### src/rtl/uart_rx_baud.sv
// ---------------------------------------------------------------------------
// uart_rx_baud
//
// 8N1 UART receiver with 16x oversampling and four selectable baud rates.
// Each received byte is presented on data_out together with a single-cycle
// rx_valid strobe. A bad stop bit raises frame_error (held until the next good
// frame). After a framing error the receiver waits for the line to return
// high, so a break condition does not produce a stream of bogus frames.
//
// The default divisors assume a 50 MHz system clock.
//
// Parameters:
//   DIV_2400   clock cycles per oversample tick at baud_select = 2'b00
//   DIV_4800   clock cycles per oversample tick at baud_select = 2'b01
//   DIV_9600   clock cycles per oversample tick at baud_select = 2'b10
//   DIV_19200  clock cycles per oversample tick at baud_select = 2'b11
//
// Ports:
//   clk          system clock, rising edge
//   reset        asynchronous active-low reset
//   rx           serial input, idle high, asynchronous to clk
//   baud_select  rate select, sampled only when a start bit is detected
//   data_out     last correctly received byte
//   rx_valid     one-cycle pulse when data_out is updated
//   frame_error  set on a bad stop bit, cleared by the next good frame
//   busy         high whenever the receiver is not idle
// ---------------------------------------------------------------------------
module uart_rx_baud #(
   parameter int DIV_2400  = 1302,
   parameter int DIV_4800  = 651,
   parameter int DIV_9600  = 325,
   parameter int DIV_19200 = 162
) (
   input  logic       clk,
   input  logic       reset,
   input  logic       rx,
   input  logic [1:0] baud_select,
   output logic [7:0] data_out,
   output logic       rx_valid,
   output logic       frame_error,
   output logic       busy
);

   localparam int CW = 16;

   typedef enum logic [2:0] {
      S_IDLE,
      S_START,
      S_DATA,
      S_STOP,
      S_WAIT_IDLE
   } state_t;

   state_t        state_q, state_d;
   logic          rx_meta_q, rxs_q;
   logic [CW-1:0] cnt_q, cnt_d;
   logic [CW-1:0] div_q, div_d;
   logic [CW-1:0] div_sel;
   logic [3:0]    ovs_q, ovs_d;
   logic [2:0]    bit_q, bit_d;
   logic [7:0]    shift_q, shift_d;
   logic [7:0]    data_q, data_d;
   logic          valid_q, valid_d;
   logic          ferr_q, ferr_d;
   logic          tick;

   // Divisor for the currently requested rate; only captured at start detect.
   always_comb begin
      div_sel = CW'(DIV_2400);
      case (baud_select)
         2'b00:   div_sel = CW'(DIV_2400);
         2'b01:   div_sel = CW'(DIV_4800);
         2'b10:   div_sel = CW'(DIV_9600);
         default: div_sel = CW'(DIV_19200);
      endcase
   end

   // Oversample tick: acted on at the edge where the counter wraps.
   assign tick = (cnt_q == div_q - CW'(1));

   always_comb begin
      state_d = state_q;
      cnt_d   = tick ? '0 : cnt_q + CW'(1);
      ovs_d   = tick ? ovs_q + 4'd1 : ovs_q;
      bit_d   = bit_q;
      shift_d = shift_q;
      div_d   = div_q;
      data_d  = data_q;
      valid_d = 1'b0;
      ferr_d  = ferr_q;

      case (state_q)
         S_IDLE: begin
            cnt_d = '0;
            ovs_d = '0;
            if (!rxs_q) begin
               state_d = S_START;
               div_d   = div_sel;
            end
         end
         S_START: begin
            // 8th tick lands mid start bit; a high line here was a glitch.
            if (tick && ovs_q == 4'd7) begin
               state_d = rxs_q ? S_IDLE : S_DATA;
            end
         end
         S_DATA: begin
            // ovs wraps 15 -> 0 by itself, so each bit is 16 ticks apart.
            if (tick && ovs_q == 4'd15) begin
               shift_d = {rxs_q, shift_q[7:1]};
               bit_d   = bit_q + 3'd1;
               if (bit_q == 3'd7) begin
                  state_d = S_STOP;
               end
            end
         end
         S_STOP: begin
            if (tick && ovs_q == 4'd15) begin
               if (rxs_q) begin
                  data_d  = shift_q;
                  valid_d = 1'b1;
                  ferr_d  = 1'b0;
                  state_d = S_IDLE;
               end else begin
                  ferr_d  = 1'b1;
                  state_d = S_WAIT_IDLE;
               end
            end
         end
         S_WAIT_IDLE: begin
            if (rxs_q) begin
               state_d = S_IDLE;
            end
         end
         default: begin
            state_d = S_IDLE;
         end
      endcase

      // Every state entry starts timing from a clean slate.
      if (state_d != state_q) begin
         cnt_d = '0;
         ovs_d = '0;
         bit_d = '0;
      end
   end

   always_ff @(posedge clk or negedge reset) begin
      if (!reset) begin
         state_q   <= S_IDLE;
         rx_meta_q <= 1'b1;
         rxs_q     <= 1'b1;
         cnt_q     <= '0;
         div_q     <= CW'(DIV_2400);
         ovs_q     <= '0;
         bit_q     <= '0;
         shift_q   <= '0;
         data_q    <= '0;
         valid_q   <= 1'b0;
         ferr_q    <= 1'b0;
      end else begin
         state_q   <= state_d;
         rx_meta_q <= rx;
         rxs_q     <= rx_meta_q;
         cnt_q     <= cnt_d;
         div_q     <= div_d;
         ovs_q     <= ovs_d;
         bit_q     <= bit_d;
         shift_q   <= shift_d;
         data_q    <= data_d;
         valid_q   <= valid_d;
         ferr_q    <= ferr_d;
      end
   end

   assign data_out    = data_q;
   assign rx_valid    = valid_q;
   assign frame_error = ferr_q;
   assign busy        = (state_q != S_IDLE);

endmodule

### config.mk
export PLATFORM = ihp-sg13g2
export DESIGN_NAME = uart_rx_baud
export DESIGN_NICKNAME = d
export VERILOG_FILES = /design/src/rtl/uart_rx_baud.sv
export SDC_FILE = /design/constraint.sdc
export NUM_CORES = 1
export LEC_CHECK = 0
export BUFFER_PORTS_ARGS = -buffer_cell sg13g2_buf_4
export CORE_MARGIN = 20
export CORE_UTILIZATION = 41
export CTS_CLUSTER_DIAMETER = 30
export DETAILED_ROUTE_END_ITERATION = 10
export GPL_TIMING_DRIVEN = 0
export SETUP_SLACK_MARGIN = 0.05
export SLEW_MARGIN = 25
export SYNTH_ARGS = -nofsm -noshare
export SYNTH_HDL_FRONTEND = slang
export SYNTH_SLANG_ARGS = --single-unit
### constraint.sdc
create_clock -name clk -period 2.09 [get_ports clk]
set_input_delay 0.418 -clock clk [delete_from_list [all_inputs] [get_ports clk]]
set_output_delay 0.418 -clock clk [all_outputs]
set_load 0.05 [all_outputs]
==> Yosys cells after proc, flatten, opt, wreduce, memory -nomap -nowiden <==
Cells that the tools add are included.
{ "classes": {"addsub": 4, "n_eq_ne": 11, "muxes": 23, "n_bitwise": 1, "n_reduce_logical": 13} }
{ "op_table": {"columns": ["op", "count"], "rows": [
  ["16-bit two-way mux", 3],
  ["11-bit case mux with 3 select lines", 1],
  ["3-bit two-way mux", 10],
  ["16-bit by 1-bit adder with 16-bit output, second input constant", 1],
  ["16-bit equality test", 1],
  ["16-bit by 1-bit subtractor with 16-bit output, second input constant", 1],
  ["3-bit case mux with 5 select lines", 1],
  ["4-bit two-way mux", 3],
  ["2-bit AND reduction", 4],
  ["3-bit by 2-bit equality test with 1-bit output, second input constant", 2],
  ["3-bit equality test, second input constant", 2],
  ["3-bit nonzero test", 2],
  ["4-bit by 1-bit adder with 4-bit output, second input constant", 1],
  ["4-bit by 3-bit equality test with 1-bit output, second input constant", 1],
  ["4-bit equality test, second input constant", 1],
  ["1-bit two-way mux", 4],
  ["2-bit nonzero test", 2],
  ["3-bit by 1-bit adder with 3-bit output, second input constant", 1],
  ["3-bit by 1-bit equality test with 1-bit output, second input constant", 1],
  ["3-bit zero test", 1],
  ["3-bit inequality test", 1],
  ["3-bit AND reduction", 1],
  ["2-bit by 1-bit equality test with 1-bit output, second input constant", 1],
  ["2-bit equality test, second input constant", 1],
  ["other kinds (4)", 5]
]} }
{ "word_totals": {"reg_bits": 62, "inputBits": 5, "out_inout_bits": 11, "elab_cells": 63} }

==> Depth between registers and ports, before layout <==
Gate-level depths: netlist (run 1).
{ "depth": {"word_depth": 8, "ltp_mapped": 9, "mapped_depth_nobuf": 7} }

==> Worst setup path after synthesis (run 1) <==
Ideal clock, no wire load.
{ "synth_path": {"kind": "register to register", "start": "register div_q[8]", "end": "register data_q[0], in the netlist data_out[0]", "setup_ns": 0.121, "arrival_time_ns": 1.454, "required_ns": 1.969, "setup_slack_ns": 0.515, "stages_incl_launch_ff": 9, "path_buffers": 1, "period_less_slack_ns": 1.575, "path_cell_list": "dfrbpq_1 nor2b_2 nand4_1 xnor2_1 nor3_2 nand3_1 or4_1 buf_4 mux2_1"} }
{ "synth_via": {"elab_chain_len": 4} }
{ "synth_rtl": {"columns": ["element", "line_no", "rtl"], "rows": [
  ["start, declared", "57", "logic [CW-1:0] div_q, div_d;"],
  ["start signal, assigned", "154", "div_q <= CW'(DIV_2400);"],
  ["start signal, assigned", "166", "div_q <= div_d;"],
  ["16-bit by 1-bit subtractor with 16-bit output", "79", "assign tick = (cnt_q == div_q - CW'(1));"],
  ["16-bit equality test", "79", null],
  ["1-bit logical AND", "118", "if (tick && ovs_q == 4'd15) begin"],
  ["3-bit AND reduction (no source line)", null, null],
  ["end signal, assigned", "170", "data_q <= data_d;"],
  ["end, declared", "62", "logic [7:0] data_q, data_d;"]
]} }
Every way passes these cells.
A chain may end at the register's enable or synchronous reset.

==> Worst setup path in the final report (run 1) <==
{ "layout_path": {"start": "register div_q[1]", "end": "register data_q[7], in the netlist data_out[7]"} }
The elaborated chain is that of the path after synthesis.

==> impl_metrics.csv, run 1 <==
group,metric,value,unit
power,peakVddDrop,0.005021,V
sta,setup_viol,0,
min_path,min-delay-start,"rx_meta_q",
logic_synthesis,synth_flop_cell,"dfrbpq_1",
worst_setup_path,cp_cell_sequence,"nor2b_2, nand4_1, xnor2_1, nor3_2, nand3_1, or4_1, buf_4, buf_1, mux2_1",
cells_and_area,layout-drive-gt1-share,9.061,%
sta,drv_slew,0,
worst_setup_path,cp.buffers_inverters,2,
sta,fin_crit_sh,91.02,%
logic_synthesis,yosysWarnings,1,
detailed_routing,wl_metal2,3.896,mm
logic_synthesis,syn-cell-area,4939,µm²
worst_setup_path,crit_fanout,8,
worst_setup_path,reg2reg_depth,9,
min_path,hold_end,"rxs_q",
detailed_routing,routed-via-count,1914,
logic_synthesis,synth_nets,272,
detailed_routing,dr_wl_metal4,154,µm
flow_run,drv_cap,0,
detailed_routing,drt_iter0_drc,91,
run_status,status,"completed",
power,power_density,429.4,nW/µm²
sta,setup_ws,187.6,ps
min_path,hp-class,"reg -> reg",
clocking,clk_pin_slew,50,ps
detailed_routing,ant_nets,0,
grt,track_usage,4.827,%
grt,antenna_found_initial,0,
worst_setup_path,critPathCaptureType,"register",
detailed_routing,dr.pass1.iters,4,
clocking,cts-root-buf,"buf_4",
cells_and_area,layout.nets,314,
floorplan,io_pins,16,
sta,hold_viol_final,0,
detailed_routing,wl_metal3,3.342,mm
floorplan,die_y,149.8,µm
clocking,cts_buffers,9,
grt,overflow,0,
floorplan,core-area,11580,µm²
cells_and_area,most-common-layout-cells,"dfrbpq_1, nor2_1, buf_4",
cells_and_area,diodes,0,
sta,setup-tns-final,0,ps
worst_setup_path,worst_path_max_delay_cell,"dfrbpq_1",
grt,grt_max_degree,9,
worst_setup_path,startpoint_type,"register",
worst_setup_path,cp_data_arrival_time,2020,ps
grt,grt_pass1_wl,12.09,mm
clocking,clock_latency,230,ps
worst_setup_path,slowest_delay,220,ps
clocking,cts_buffer_depth,2,
logic_synthesis,postSynthAreaPerCell,18.50,µm²
worst_setup_path,crit_type,"reg -> reg",
floorplan,start_util,42.64,%
floorplan,tap_cells,0,
sta,period_needed,1902,ps
logic_synthesis,synthTopCellsByArea,"dfrbpq_1, mux2_1, xor2_1",
placement,numPortBuffers,15,
floorplan,die_area,22430,µm²
sta,rsz0062_at_grt,"false",
clocking,cts_resized,0,
sta,finClkSkew,6.399,ps
floorplan,fp.dieW,149.8,µm
sta,drv_fanout,0,
logic_synthesis,ys_seq_area_share,53.56,%
logic_synthesis,synth_top_area_share,53.56,%
placement,hpwl,5.545,mm
sta,worstMarginPinSlew,306.1,ps
placement,dpl_worst_slack,35.99,ps
detailed_routing,via_per_inst,6.194,
worst_setup_path,cp.required,2210,ps
worst_setup_path,rr_endpoint,"data_out[7]",
cells_and_area,final_common_cell,"dfrbpq_1",
worst_setup_path,cp_top_family,"simple AND/OR/NAND/NOR gates",
grt,grt_pass1_vias,1958,
floorplan,rows,28,
clocking,clock-sinks,54,
logic_synthesis,syn_inst,267,
cells_and_area,area_growth,9.625,%
sta,fmax,525.7,MHz
logic_synthesis,synth_cell_types,28,
power,p_leak,0.4116,µW
worst_setup_path,rrSetupSlack,190,ps
logic_synthesis,synth_top_area_cell,"dfrbpq_1",
detailed_routing,wl_per_cell,23.93,µm
placement,place_congestion,0.4695,
sta,max_slew_margin,87.79,%
min_path,hold_depth,0,
worst_setup_path,r2r-start,"div_q[1]",
detailed_routing,routed_wirelength,7.393,mm
logic_synthesis,synth-seq-cells,54,
detailed_routing,drc,0,
clocking,cts_tree,"built",
clocking,cts_htree_levels,3,
[timing repair]
action / 4_1_cts / 5_1_grt
hold buffers: 0 / 0
setup endpoints to repair: 7 / 0
setup buffers: 1 / 0
[registers in the layout, summed over array words and instances, names as in the netlist]
name,flops
cnt_q,16
data_out,8
div_q,8
shift_q,8
ovs_q,4
bit_q,3
state_q,3
frame_error,1
rx_meta_q,1
rx_valid,1
rxs_q,1
[cell families after synthesis]
logic type,Yosys count,synth area share [%]
xor+xnor,34,9.993
buf+inv,21,2.755
mux,21,7.715
simple gates,111,20.79
flops,54,53.56
compound gates,26,5.179
[area by class of cell]
class	instances	area, µm²
Timing Repair Buffer	31	333.9
Fill cell	666	6169
Buffer	8	65.32
Multi-Input combinational cell	192	2157
Sequential cell	54	2645
Inverter	13	70.76
Clock buffer	9	130.6
Clock inverter	2	10.89
[worst register-to-register path, stage by stage (launching register included)]
cell and delay (ps):
dfrbpq_1 220, nor2b_2 210, nand4_1 170, xnor2_1 200
nor3_2 190, nand3_1 150, or4_1 210, buf_4 90
buf_1 180, mux2_1 180
[layer usage]
metal | GRT usage [%] | share of wire [%] | up-vias
Metal5 | 0 | 0 | -
Metal4 | 0 | 2.1 | 0
Metal3 | 7.870 | 45 | 17
Metal2 | 11.90 | 53 | 853
Metal1 | - | - | 1044
[report_power, final]
group	switching (µW)	internal [µW]
Sequential	88.6	1520
Combinational	178	155
Clock	217	162
Total	483	1840
[synth_stat cells, types with 7 or more instances]
| library cell | count |
|---|---|
| xor2_1 | 18 |
| nor2_1 | 28 |
| nand2_1 | 20 |
| buf_1 | 7 |
| dfrbpq_1 | 54 |
| nand3_1 | 13 |
| inv_1 | 13 |
| mux2_1 | 21 |
| xnor2_1 | 16 |
| nand4_1 | 9 |
| o21ai_1 | 14 |
[how the worst max path moves through the flow]
| stage | startpoint | endpoint | cells past startpoint |
|---|---|---|---|
| final | div_q[1] | data_out[7] | 9 |
| after detailed placement | div_q[8] | data_out[6] | 9 |
| after floorplan | div_q[8] | data_out[0] | 8 |
| after global routing | div_q[1] | data_out[7] | 9 |
| after CTS | div_q[8] | data_out[3] | 9 |
| after global placement | div_q[8] | data_out[0] | 8 |
[metrics by stage]
stage | power, µW | utilization, % | std cells | cell area, µm² | hold WS (ps)
floorplan | 1863 | - | 267 | 4939 | 183.6
CTS | 2335 | 46.74 | 309 | 5414 | 201.4
detailed placement | 1964 | 45.46 | 297 | 5265 | 186.9
global route | 2416 | 46.74 | 309 | 5414 | 206.7
finish | 2325 | 46.74 | 309 | 5414 | 200.1
global placement | 1940 | 44.52 | 282 | 5157 | 185.1
Power figures use the tool's default switching activity.
==> inputs of run 2 (changes only) <==
- CAP_MARGIN: not set -> 20
- CORE_UTILIZATION: 41 -> 48
- PLACE_DENSITY: not set -> 0.67
==> run 2 against run 1 <==
Against the previous run:
- worst hold slack gained 1.0 ps
- wire length shrank 4.1%
- clock power shrank 2%
- critical endpoint is now data_out[1]
- highest routed layer unchanged
==> impl_metrics.csv, run 2 (synthesized netlist as in run 1, its figures left out) <==
group,metric,value,unit
run_status,status,"completed",
sta,setup_viol,0,
worst_setup_path,crit_type,"reg -> reg",
worst_setup_path,cp_data_arrival_time,1940,ps
clocking,cts_buffer_depth,2,
detailed_routing,drc,0,
sta,drv_slew,0,
placement,place_congestion,0.4738,
sta,drv_fanout,0,
clocking,cts-root-buf,"buf_4",
sta,max_slew_margin,87.61,%
detailed_routing,routed-via-count,1900,
sta,fin_crit_sh,87.12,%
cells_and_area,final_common_cell,"dfrbpq_1",
sta,rsz0062_at_grt,"false",
clocking,cts_tree,"built",
clocking,clk_pin_slew,50,ps
floorplan,rows,26,
worst_setup_path,startpoint_type,"register",
power,p_sw,469.8,µW
cells_and_area,seqCellArea,2645,µm²
sta,fmax,549.2,MHz
detailed_routing,dr.pass1.iters,4,
floorplan,fp.dieW,141.4,µm
cells_and_area,layout.nets,317,
power,clock_power_share,16.0,%
worst_setup_path,critPathCaptureType,"register",
sta,setup-tns-final,0,ps
clocking,cts_resized,0,
worst_setup_path,cp_cell_sequence,"nor2b_2, nand4_1, xnor2_1, nor3_2, nand3_1, or4_1, buf_4, buf_1, mux2_1",
grt,grt_pass1_vias,2009,
worst_setup_path,crit_fanout,8,
worst_setup_path,worst_path_max_delay_cell,"dfrbpq_1",
detailed_routing,drt_iter0_drc,102,
power,peakVddDrop,0.003134,V
floorplan,core-area,9907,µm²
clocking,cts_htree_levels,3,
cells_and_area,n_fill_cell,543,
sta,finClkSkew,5.336,ps
clocking,clock_latency,240,ps
flow_run,drv_cap,0,
detailed_routing,ant_nets,0,
detailed_routing,routed_wirelength,7.087,mm
cells_and_area,layout-drive-gt1-share,8.974,%
sta,worstMarginPinSlew,310.6,ps
sta,hold_viol_final,0,
cells_and_area,largest_reg_flops,16,
floorplan,tap_cells,0,
placement,hpwl,5.502,mm
floorplan,start_util,49.85,%
cells_and_area,area_growth,10.07,%
worst_setup_path,cp.required,2210,ps
power,netSwitchingFraction,20.31,%
sta,period_needed,1821,ps
grt,antenna_found_initial,0,
grt,grt_max_degree,9,
grt,grt_pass1_wl,11.86,mm
floorplan,die_y,141.4,µm
grt,overflow,0,
grt,track_usage,5.252,%
worst_setup_path,slowest_delay,250,ps
cells_and_area,largest-register,"cnt_q",
power,internal-power,1844,µW
cells_and_area,most-common-layout-cells,"dfrbpq_1, nor2_1, buf_1",
clocking,clock-sinks,54,
power,p_comb_share,14.2,%
power,power_density,425.6,nW/µm²
min_path,hp-class,"reg -> reg",
power,p_leak,0.3055,µW
placement,numPortBuffers,15,
clocking,cts_buffers,9,
detailed_routing,wl_per_cell,22.71,µm
detailed_routing,via_per_inst,6.090,
floorplan,die_area,20000,µm²
floorplan,io_pins,16,
cells_and_area,fin_cells,312,
cells_and_area,diodes,0,
cells_and_area,final_util,54.87,%
power,p_seq_share,69.8,%
placement,placed_cells,298,
cells_and_area,multi_input_area,2157,µm²
==> run 2: changes by cell type in the layout (fill, tap and decap cells not counted) <==
cell	change
buf_1	+3
==> run 2: critical path, delay by kind of cell, from the launching register on <==
| family | cells | cell delay [ps] |
|---|---|---|
| buffers and inverters | 2 | 250 |
| AND/OR/NAND/NOR | 5 | 830 |
| XOR/XNOR | 1 | 200 |
| flip-flops | 1 | 250 |
| multiplexers | 1 | 170 |
==> run 2: worst paths after layout <==
check | from | cells past startpoint | slack [ps] | to
setup / recovery | div_q[8] | 9 | 270 | data_out[1]
hold / removal | rx_meta_q | 0 | 200 | rxs_q
setup reg to reg | div_q[8] | 9 | 270 | data_out[1]
hold reg to reg | rx_meta_q | 0 | 200 | rxs_q
max in group asynchronous | reset | 4 | 1090 | rxs_q
min in group asynchronous | reset | 3 | 660 | cnt_q[12]
==> run 2: cell type report <==
type / instances / area share (%)
clock inverter: 2 / 0.2003
multi-input combinational: 192 / 39.69
sequential: 54 / 48.66
clock buffer: 9 / 2.403
timing repair buffer: 34 / 6.542
inverter: 13 / 1.302
buffer: 8 / 1.202
==> run 2: repair_timing <==
| action | 4_1_cts | 5_1_grt |
|---|---|---|
| endpoints found under the setup margin | 7 | 2 |
| hold buffers | 0 | 0 |
| pin swaps | 1 | 1 |
| setup buffers | 1 | 2 |
==> run 2: stage by stage <==
step	power, µW	worst slack [ps]	hold slack [ps]	instance area, µm²
2_1_floorplan	1863	514.8	183.6	4939
3_3_place_gp	1939	250.3	185.4	5157
3_5_place_dp	1960	48.74	188.5	5273
4_1_cts	2327	179.7	202.2	5421
5_1_grt	2413	125.2	205.3	5436
6_report	2314	269.2	201.2	5436
==> run 2: routing by layer <==
layer | vias up | wire (µm) | global-route usage (%)
Metal1 | 1054 | - | -
Metal2 | 828 | 3678 | 12.89
Metal3 | 18 | 3305 | 8.634
Metal4 | 0 | 102 | 0
Metal5 | - | 0 | 0
==> run 2: power groups by stage <==
stage / clock, µW / sequential (µW) / combinational (µW)
2_1_floorplan: 0 / 1610 / 255
3_3_place_gp: 0 / 1630 / 309
3_5_place_dp: 0 / 1630 / 327
4_1_cts: 385 / 1610 / 327
5_1_grt: 419 / 1630 / 364
6_report: 370 / 1610 / 329
==> inputs of run 3 (changes only) <==
- ABC_AREA: not set -> 1
==> run 3 against run 2 <==
Against the previous run:
- non-clock buffer count is 22 higher
- sequential share of layout area is 6.0 points lower
- worst hold slack worse by 3.7 ps
- synthesized cell count is 34% higher
- fmax is 11% lower
- wire length is 24% higher
- count of clock-buffer cells in the layout stayed put
==> impl_metrics.csv, run 3 <==
group,metric,value,unit
detailed_routing,wl_per_cell,20.64,µm
sta,worstMarginPinSlew,260.1,ps
placement,dpl_worst_slack,-235.5,ps
grt,grt_pass1_vias,2433,
clocking,cts_buffers,9,
placement,numPortBuffers,15,
sta,drv_fanout,0,
grt,grt_pass1_wl,14.03,mm
worst_setup_path,cp_data_arrival_time,2150,ps
sta,rsz0062_at_grt,"true",
worst_setup_path,cp.buffers_inverters,5,
floorplan,fp.dieW,146.1,µm
sta,max_slew_margin,89.63,%
run_status,status,"completed",
logic_synthesis,syn_inst,359,
logic_synthesis,synthMostInstantiatedCell,"nand2_1",
worst_setup_path,slowest_delay,210,ps
grt,antenna_found_initial,0,
cells_and_area,largest_reg_flops,16,
logic_synthesis,synth_top_area_cell,"dfrbpq_1",
flow_run,drv_cap,0,
cells_and_area,layout-drive-gt1-share,23.42,%
logic_synthesis,synth_top_area_share,48.99,%
cells_and_area,largest-register,"cnt_q",
sta,setup-tns-final,0,ps
worst_setup_path,cp.required,2200,ps
cells_and_area,diodes,0,
floorplan,die_area,21330,µm²
worst_setup_path,crit_type,"reg -> reg",
grt,overflow,0,
logic_synthesis,yosysWarnings,1,
cells_and_area,area_growth,15.29,%
worst_setup_path,critPathCaptureType,"register",
worst_setup_path,worst_path_max_delay_cell,"dfrbpq_2",
worst_setup_path,startpoint_type,"register",
cells_and_area,most-common-layout-cells,"inv_1, nand2_1, dfrbpq_1",
cells_and_area,final_util,57.76,%
detailed_routing,drc,0,
cells_and_area,seqCellArea,2654,µm²
min_path,hp-class,"reg -> reg",
sta,setup_ws,52.48,ps
worst_setup_path,crit_fanout,8,
placement,hpwl,6.608,mm
detailed_routing,dr.pass1.iters,4,
floorplan,core-area,10780,µm²
logic_synthesis,postSynthAreaPerCell,15.04,µm²
detailed_routing,via_per_inst,5.684,
placement,place_congestion,0.4644,
logic_synthesis,ys_seq_area_share,48.99,%
floorplan,tap_cells,0,
logic_synthesis,synth_commonest_cells,"nand2_1, inv_1, dfrbpq_1",
cells_and_area,layout.nets,432,
clocking,clock-sinks,54,
cells_and_area,multi_input_area,2386,µm²
sta,drv_slew,0,
cells_and_area,n_fill_cell,581,
power,power_density,385.9,nW/µm²
sta,period_needed,2038,ps
floorplan,start_util,50.10,%
cells_and_area,fin_area,6225,µm²
power,p_leak,0.3161,µW
sta,fin_crit_sh,97.49,%
sta,hold_viol_final,0,
clocking,cts_buffer_depth,2,
sta,fmax,490.8,MHz
floorplan,rows,27,
logic_synthesis,synth_nets,364,
detailed_routing,routed-via-count,2427,
placement,place_area,5734,µm²
logic_synthesis,syn-cell-area,5400,µm²
clocking,cts-root-buf,"buf_4",
logic_synthesis,synth_flop_cell,"dfrbpq_1",
clocking,cts_hold_buf,0,
floorplan,die_y,146.1,µm
logic_synthesis,synth-seq-cells,54,
sta,setup_viol,0,
grt,track_usage,5.693,%
floorplan,io_pins,16,
power,peakVddDrop,0.008094,V
detailed_routing,drt_iter0_drc,104,
worst_setup_path,cp_top_family,"simple AND/OR/NAND/NOR gates",
clocking,clk_pin_slew,50,ps
clocking,cts_htree_levels,3,
cells_and_area,final_common_cell,"inv_1",
clocking,cts_tree,"built",
worst_setup_path,cp_cell_sequence,"inv_4, nand3_1, nor3_2, nand4_1, buf_4, nand2_2, nand2_2, nor2_2, nand2_2, nor3_2, nor2b_1, nor2_2, nand3_1, nand2_2, nand3_1, buf_4, buf_8, buf_16, nor3_2",
grt,grt_max_degree,9,
sta,finClkSkew,6.455,ps
clocking,clock_latency,240,ps
detailed_routing,ant_nets,0,
logic_synthesis,synthTopCellsByArea,"dfrbpq_1, nand2_1, nor3_2",
detailed_routing,routed_wirelength,8.813,mm
logic_synthesis,synth_cell_types,25,
worst_setup_path,crit_top_cell,"nand2_2",
sta,whs,197.4,ps
==> run 3: kinds of logic after synthesis <==
| group | count (synthesis) | synth area share, % |
|---|---|---|
| XOR/XNOR | 19 | 5.108 |
| AO/OA/AOI/OAI | 29 | 4.973 |
| multiplexers | 2 | 0.6720 |
| flip-flops | 54 | 48.99 |
| AND/OR/NAND/NOR | 192 | 32.66 |
| buffers and inverters | 63 | 7.594 |
==> run 3: cell type report <==
type                            count  area share [%]
Clock buffer                        9           2.099
Buffer                              7           1.603
Multi-Input combinational cell    242           38.33
Sequential cell                    54           42.64
Timing Repair Buffer               57           10.17
Clock inverter                      2          0.1749
Inverter                           56           4.984
==> run 3: power by group <==
| part | internal [µW] | switching [µW] | total (µW) |
|---|---|---|---|
| Combinational | 212 | 260 | 472 |
| Clock | 162 | 215 | 377 |
| Sequential | 1500 | 51.4 | 1550 |
==> run 3: worst reg2reg max path, stage delays in order, from the launching register on <==
cell and delay [ps]:
dfrbpq_2 210, inv_4 30, nand3_1 150, nor3_2 210, nand4_1 150, buf_4 120
nand2_2 40, nand2_2 70, nor2_2 70, nand2_2 70, nor3_2 120, nor2b_1 60
nor2_2 50, nand3_1 90, nand2_2 50, nand3_1 90, buf_4 110, buf_8 80
buf_16 80, nor3_2 80
==> run 3: layer usage <==
layer,track usage (%),routed length (µm)
Metal2,13.90,4742
Metal3,9.329,3849
Metal4,0.08621,215
Metal5,0,5
==> run 3: per-stage QoR <==
stage                     instances  total power, µW
final                           427             2402
after global routing            427             2496
after CTS                       410             2343
after detailed placement        390             1946
after global placement          374             1922
after floorplan                 359             1847
==> run 3: timing repair <==
| action | 4_1_cts | 5_1_grt |
|---|---|---|
| gates resized for setup | 10 | 21 |
| endpoints found under the hold margin | 0 | 0 |
| cloned | 0 | 0 |
| pin swaps | 2 | 15 |
| setup endpoints to repair | 30 | 35 |
| setup buffers | 9 | 17 |
==> run 3: final timing paths <==
| path | slack (ps) | startpoint | depth (start not counted) | endpoint |
|---|---|---|---|---|
| max | 50 | div_q[0] | 19 | cnt_q[6] |
| min | 200 | rx_meta_q | 0 | rxs_q |
| max reg2reg | 50 | div_q[0] | 19 | cnt_q[6] |
| min reg2reg | 200 | rx_meta_q | 0 | rxs_q |
| max in group asynchronous | 1070 | reset | 4 | cnt_q[0] |
| min in group asynchronous | 500 | reset | 2 | rxs_q |
